## src/rtl/uram_line_reader.sv

```systemverilog
// L2 -> L1 line reader: sequences BEATS URAM reads per accepted line, writes each
// returned beat into L1 and issues an in-order, credit-limited per-stream response.
module uram_line_reader #(
  parameter int DATA_WIDTH = 64,
  parameter int WAYS       = 8,
  parameter int NSTRMS     = 16,
  parameter int NCL        = 128,
  parameter int L1_NCL     = 16,
  parameter int BEATS      = 2,
  parameter int RD_LAT     = 2,
  parameter int RSP_DEPTH  = 4,
  localparam int W  = WAYS * DATA_WIDTH,
  localparam int SW = $clog2(NSTRMS),
  localparam int PW = $clog2(NCL),
  localparam int LW = $clog2(L1_NCL),
  localparam int BW = (BEATS > 1) ? $clog2(BEATS) : 1
) (
  input  logic                 clk2x,
  input  logic                 reset,
  input  logic                 i_req_v,
  output logic                 i_req_r,
  input  logic [SW-1:0]        i_req_sid,
  input  logic [PW-1:0]        i_req_ptr,
  output logic                 o_ram_re,
  output logic [SW+PW+BW-1:0]  o_ram_ra,
  input  logic [W-1:0]         i_ram_rd,
  output logic                 o_we,
  output logic [SW+LW+BW-1:0]  o_wa,
  output logic [W-1:0]         o_wd,
  output logic [NSTRMS-1:0]    o_rsp_v,
  input  logic [NSTRMS-1:0]    i_rsp_r
);

  localparam int CW = $clog2(RSP_DEPTH + 1);
  localparam int FW = (RSP_DEPTH > 1) ? $clog2(RSP_DEPTH) : 1;

  localparam logic [0:0] IDLE  = 1'b0;
  localparam logic [0:0] ISSUE = 1'b1;

  typedef struct packed {
    logic [SW-1:0] sid;
    logic [LW-1:0] lptr;
    logic [BW-1:0] b;
    logic          last;
  } beat_t;

  logic [0:0]    state_q;
  logic [BW-1:0] b_q;
  logic [SW-1:0] sid_q;
  logic [PW-1:0] ptr_q;
  logic [CW-1:0] credit_q;
  logic          accept;
  logic          last_beat;
  logic          issue;
  logic          pop;

  assign last_beat = (b_q == BW'(BEATS - 1));
  assign issue     = (state_q == ISSUE) && !reset;
  assign i_req_r   = !reset && ((state_q == IDLE) || ((state_q == ISSUE) && last_beat))
                     && (credit_q < CW'(RSP_DEPTH));
  assign accept    = i_req_v && i_req_r;
  assign o_ram_re  = issue;
  assign o_ram_ra  = issue ? {sid_q, ptr_q, b_q} : '0;

  // NOTE: state registers use non-blocking assignments so every flop samples pre-edge values.
  always_ff @(posedge clk2x) begin
    if (reset) begin
      state_q <= IDLE;
      b_q     <= '0;
      sid_q   <= '0;
      ptr_q   <= '0;
    end else if (accept) begin
      state_q <= ISSUE;
      b_q     <= '0;
      sid_q   <= i_req_sid;
      ptr_q   <= i_req_ptr;
    end else if (state_q == ISSUE) begin
      if (last_beat) begin
        state_q <= IDLE;
        b_q     <= '0;
      end else begin
        b_q <= b_q + BW'(1);
      end
    end
  end

  // Read-latency pipe: valid bits are reset, the payload only travels with them.
  logic [RD_LAT-1:0] pv_q;
  beat_t             pd_q [RD_LAT];
  beat_t             pipe_in;
  beat_t             wr;

  assign pipe_in = '{sid: sid_q, lptr: ptr_q[LW-1:0], b: b_q, last: last_beat};

  always_ff @(posedge clk2x) begin
    if (reset) begin
      pv_q <= '0;
    end else begin
      pv_q[0] <= issue;
      for (int k = 1; k < RD_LAT; k++) pv_q[k] <= pv_q[k-1];
    end
  end

  always_ff @(posedge clk2x) begin
    pd_q[0] <= pipe_in;
    for (int k = 1; k < RD_LAT; k++) pd_q[k] <= pd_q[k-1];
  end

  assign wr   = pd_q[RD_LAT-1];
  assign o_we = pv_q[RD_LAT-1] && !reset;
  assign o_wa = o_we ? {wr.sid, wr.lptr, wr.b} : '0;
  assign o_wd = i_ram_rd;

  // Response FIFO; o_rsp_v is registered from the post-update head.
  logic [SW-1:0]     fifo_mem [RSP_DEPTH];
  logic [FW-1:0]     wr_ptr_q, rd_ptr_q, rd_next;
  logic [CW-1:0]     count_q, count_d, remaining;
  logic [SW-1:0]     head_d;
  logic [NSTRMS-1:0] rsp_v_q, rsp_v_d;
  logic              push;

  function automatic logic [FW-1:0] wrap_inc(input logic [FW-1:0] p);
    return (p == FW'(RSP_DEPTH - 1)) ? '0 : p + FW'(1);
  endfunction

  assign push    = o_we && wr.last;
  assign o_rsp_v = reset ? '0 : rsp_v_q;
  assign pop     = |(o_rsp_v & i_rsp_r);

  // NOTE: every always_comb output gets a default first so no path can infer a latch.
  always_comb begin
    count_d   = count_q;
    rd_next   = pop ? wrap_inc(rd_ptr_q) : rd_ptr_q;
    remaining = count_q - CW'(pop);
    head_d    = wr.sid;
    rsp_v_d   = '0;
    if (push && !pop)      count_d = count_q + CW'(1);
    else if (pop && !push) count_d = count_q - CW'(1);
    if (remaining != '0) head_d = fifo_mem[rd_next];
    if (count_d != '0)   rsp_v_d = NSTRMS'(1) << head_d;
  end

  always_ff @(posedge clk2x) begin
    if (reset) begin
      count_q  <= '0;
      rd_ptr_q <= '0;
      wr_ptr_q <= '0;
      rsp_v_q  <= '0;
    end else begin
      count_q  <= count_d;
      rd_ptr_q <= rd_next;
      rsp_v_q  <= rsp_v_d;
      if (push) wr_ptr_q <= wrap_inc(wr_ptr_q);
    end
  end

  // NOTE: FIFO storage is not reset; count/pointers alone decide which entries are live.
  always_ff @(posedge clk2x) begin
    if (push) fifo_mem[wr_ptr_q] <= wr.sid;
  end

  // A pop frees its credit for the following cycle, since i_req_r reads credit_q.
  always_ff @(posedge clk2x) begin
    if (reset)               credit_q <= '0;
    else if (accept && !pop) credit_q <= credit_q + CW'(1);
    else if (pop && !accept) credit_q <= credit_q - CW'(1);
  end

endmodule

```

## config.mk

```make
export PLATFORM = ihp-sg13g2
export DESIGN_NAME = uram_line_reader
export DESIGN_NICKNAME = d
export VERILOG_FILES = /design/src/rtl/uram_line_reader.sv
export SDC_FILE = /design/constraint.sdc
export NUM_CORES = 1
export LEC_CHECK = 0
export BUFFER_PORTS_ARGS = -buffer_cell sg13g2_buf_2
export CORE_AREA = 18 18 353 356
export CTS_CLUSTER_DIAMETER = 40
export DETAILED_ROUTE_END_ITERATION = 10
export DIE_AREA = 0 0 371 374
export GPL_ROUTABILITY_DRIVEN = 0
export PLACE_DENSITY = 0.41
export SLEW_MARGIN = 15
export SYNTH_ARGS = -nofsm -noshare
export SYNTH_HDL_FRONTEND = slang
export SYNTH_SLANG_ARGS = --single-unit
```

## constraint.sdc

```tcl
create_clock -name clk2x -period 3.1 [get_ports clk2x]
set_clock_uncertainty 0.05 [all_clocks]
set_input_delay 0.155 -clock clk2x [delete_from_list [all_inputs] [get_ports clk2x]]
set_output_delay 0.155 -clock clk2x [all_outputs]
set_load 0.01 [all_outputs]
```

==> impl_metrics.toml <==
[cts]
clock-root-buffer = "buf_16"
tritoncts = "done"
ctsResizeCount = 0
hold_buffers = 0
cts.path.max_buffers = 2
cts_setup_buffers = 0
cts_sinks = 75
clk_latency_ns = 0.21
htree_num_levels = 4
cts_buffers = 17
clkSlewWorstSetupHoldPaths_ns = 0.02

[drt]
viasPerCell = 7.46
drt-initial-drc-count = 187
wirelength_um = 96100
wl_per_cell_um = 202
drcViolationCount = 0
vias = 3559
first_pass_iters = 4
ant_nets = 0

[grt]
grt_pass1_wl_um = 106000
grt_use_total_pct = 8.74
grt_overflow = 0
grt_pass1_vias = 3816
grt_start_max_net_pins = 17
antenna_found_initial = 0

[final_layout]
syn2layout_area_growth_pct = -18.5
diodes = 0
utilization_pct = 7.22
final_net_count = 1016
nFillCells = 8563
drive_gt1_share_pct = 18.7

[synthesis]
synth_largest_area_cell = "buf_1"
synth_top_cells_by_area = "buf_1 39%, dfrbpq_1 37%, mux2_1 4.9%"
yosysSeqAreaShare_pct = 36.8
synth.distinct_cells = 26
ys_ff_latch = 75
synth.top_cell.area_share_pct = 38.5
ys_warn_count = 1
postSynthCellCount = 832
synth.avg_cell_area_um2 = 12.0
synth_area_mm2 = 0.00997

[floorplanning]
die_x_um = 371
ios = 1094
tapCellCount = 0
start_util_pct = 8.86
dieArea_mm2 = 0.139
core_area_mm2 = 0.113
die_h_um = 374
row_count = 89

[power_and_ir_drop]
leakage_uw = 6.55
ir_drop_mv = 3.04
powerDensity_mw_per_mm2 = 384

[outcome]
outcome = "finished with violations"
violations = "max-fanout violations"

[sta]
hold_viol_final = 0
period_needed_ns = 1.95
drv_fanout = 1
tns_ns = 0
maxSlewHeadroom_pct = 82.1
tightest_slew_ns = 0.449
holdWs_ns = 0.0581
period_share_pct = 62.9
slew_violations = 0
finalSetupViolCount = 0
rsz0062_at_grt = "false"
fmax_ghz = 0.513

[critical_path]
cpPeakStageDelay_ns = 0.25
worstSetupEndpointType = "flip-flop"
arrival_ns = 1.94
worstSetupPathType = "reg -> reg"
crit_chain = "a22oi_1 > nand4_1 > o21ai_1 > buf_1 > xnor2_1 > a221oi_1 > a21oi_2 > nor4_1"
required_ns = 3.09
slowest_stage = "nand4_1"
start_kind = "flip-flop"
cp_max_fo = 8

[hold_path]
min_path_type = "in -> reg"

[placed_design]
io_buffer_count = 69
dp_hpwl_um = 90100

[flow_run]
drv_cap = 0
==> report_power, final <==
part           total, µW  internal (µW)  switching, µW
registers           1550           1480           70.6
clock network       1130            795            334
logic                439            182            256
==> per-layer routing <==
metal	routed length, µm	up-vias	GRT usage (%)
Metal1	-	1400	-
Metal2	25300	1838	9.88
Metal3	61200	277	20.1
Metal4	9040	44	3.84
Metal5	638	-	0.176
==> final cells by class <==
type | instances | area, µm² | area share [%]
clock buffer | 17 | 771 | 9.49
clock inverter | 5 | 27.2 | 0.335
inverter | 5 | 27.2 | 0.335
multi-input combinational | 217 | 2360 | 29.0
sequential | 75 | 3670 | 45.2
tie | 75 | 544 | 6.70
timing repair buffer | 83 | 728 | 8.95
==> cell usage in the layout (no fill, tap or decap) <==
cell | synthesis | final
dfrbpq_1 | 75 | 75
tiehi | 1 | 75
buf_2 | 1 | 69
nand2_1 | 27 | 27
mux2_1 | 27 | 27
and2_1 | 24 | 24
nor2b_1 | 21 | 21
nor2_1 | 20 | 20
o21ai_1 | 19 | 19
buf_16 | 0 | 17
nor4_1 | 16 | 16
buf_1 | 529 | 14
xnor2_1 | 11 | 11
inv_1 | 5 | 10
nor3_1 | 9 | 9
a22oi_1 | 8 | 8
nand2b_1 | 7 | 7
nand3_1 | 6 | 6
a21o_1 | 5 | 5
nand4_1 | 3 | 3
a221oi_1 | 3 | 3
a21oi_2 | 3 | 3
a21oi_1 | 3 | 3
xor2_1 | 2 | 2
mux4_1 | 2 | 2
or2_1 | 1 | 1
==> critical path: cells and delay by family, from the launching register on <==
kind / cells / cell delay (ns)
compound gates: 4 / 0.68
xor+xnor: 1 / 0.17
buf+inv: 1 / 0.23
flops: 1 / 0.18
simple gates: 2 / 0.46
==> path summary, 6_finish.rpt <==
check,from,endpoint,slack (ns),cells after the start
setup / recovery,rsp_v_q[6],rsp_v_q[7],1.15,8
hold / removal,i_req_ptr[3],ptr_q[3],0.06,3
setup reg to reg,rsp_v_q[6],rsp_v_q[7],1.15,8
hold reg to reg,pd_q[0][8],pd_q[0][18],0.14,0
==> flip-flops by register name, summed over array words and instances (netlist names) <==
signal,count
state_q,1
sid_q,4
fifo_mem,16
ptr_q,7
wr_ptr_q,2
b_q,1
rsp_v_q,16
pv_q,2
pd_q,18
count_q,3
credit_q,3
rd_ptr_q,2
==> logic make-up after synthesis <==
family                 synth area share, %
buffers and inverters                 39.4
AND/OR/NAND/NOR                       11.7
flip-flops                            36.8
AO/OA/AOI/OAI                         4.38
multiplexers                          5.68
XOR/XNOR                              1.89
other                               0.0728
==> metrics by stage <==
step	setup slack (ns)	instance area, µm²	power, µW	cells
global route	0.931	8130	3230	477
finish	1.15	8130	3120	477
global placement	1.15	7330	1990	455
floorplan	1.52	10500	2110	906
CTS	1.11	8130	3130	477
detailed placement	1.09	7330	2000	455
==> synth_stat cells, drive strengths merged <==
library cell and count:
a21o 5, a21oi 6, a221oi 3, a22oi 8, and2 24, buf 534, dfrbpq 75, inv 5
mux2 27, mux4 2, nand2 27, nand2b 7, nand3 6, nand4 3, nor2 20, nor2b 21
nor3 9, nor4 16, o21ai 19, or2 1, tiehi 1, xnor2 11, xor2 2
No activity file was read; power rests on OpenSTA's default activity.
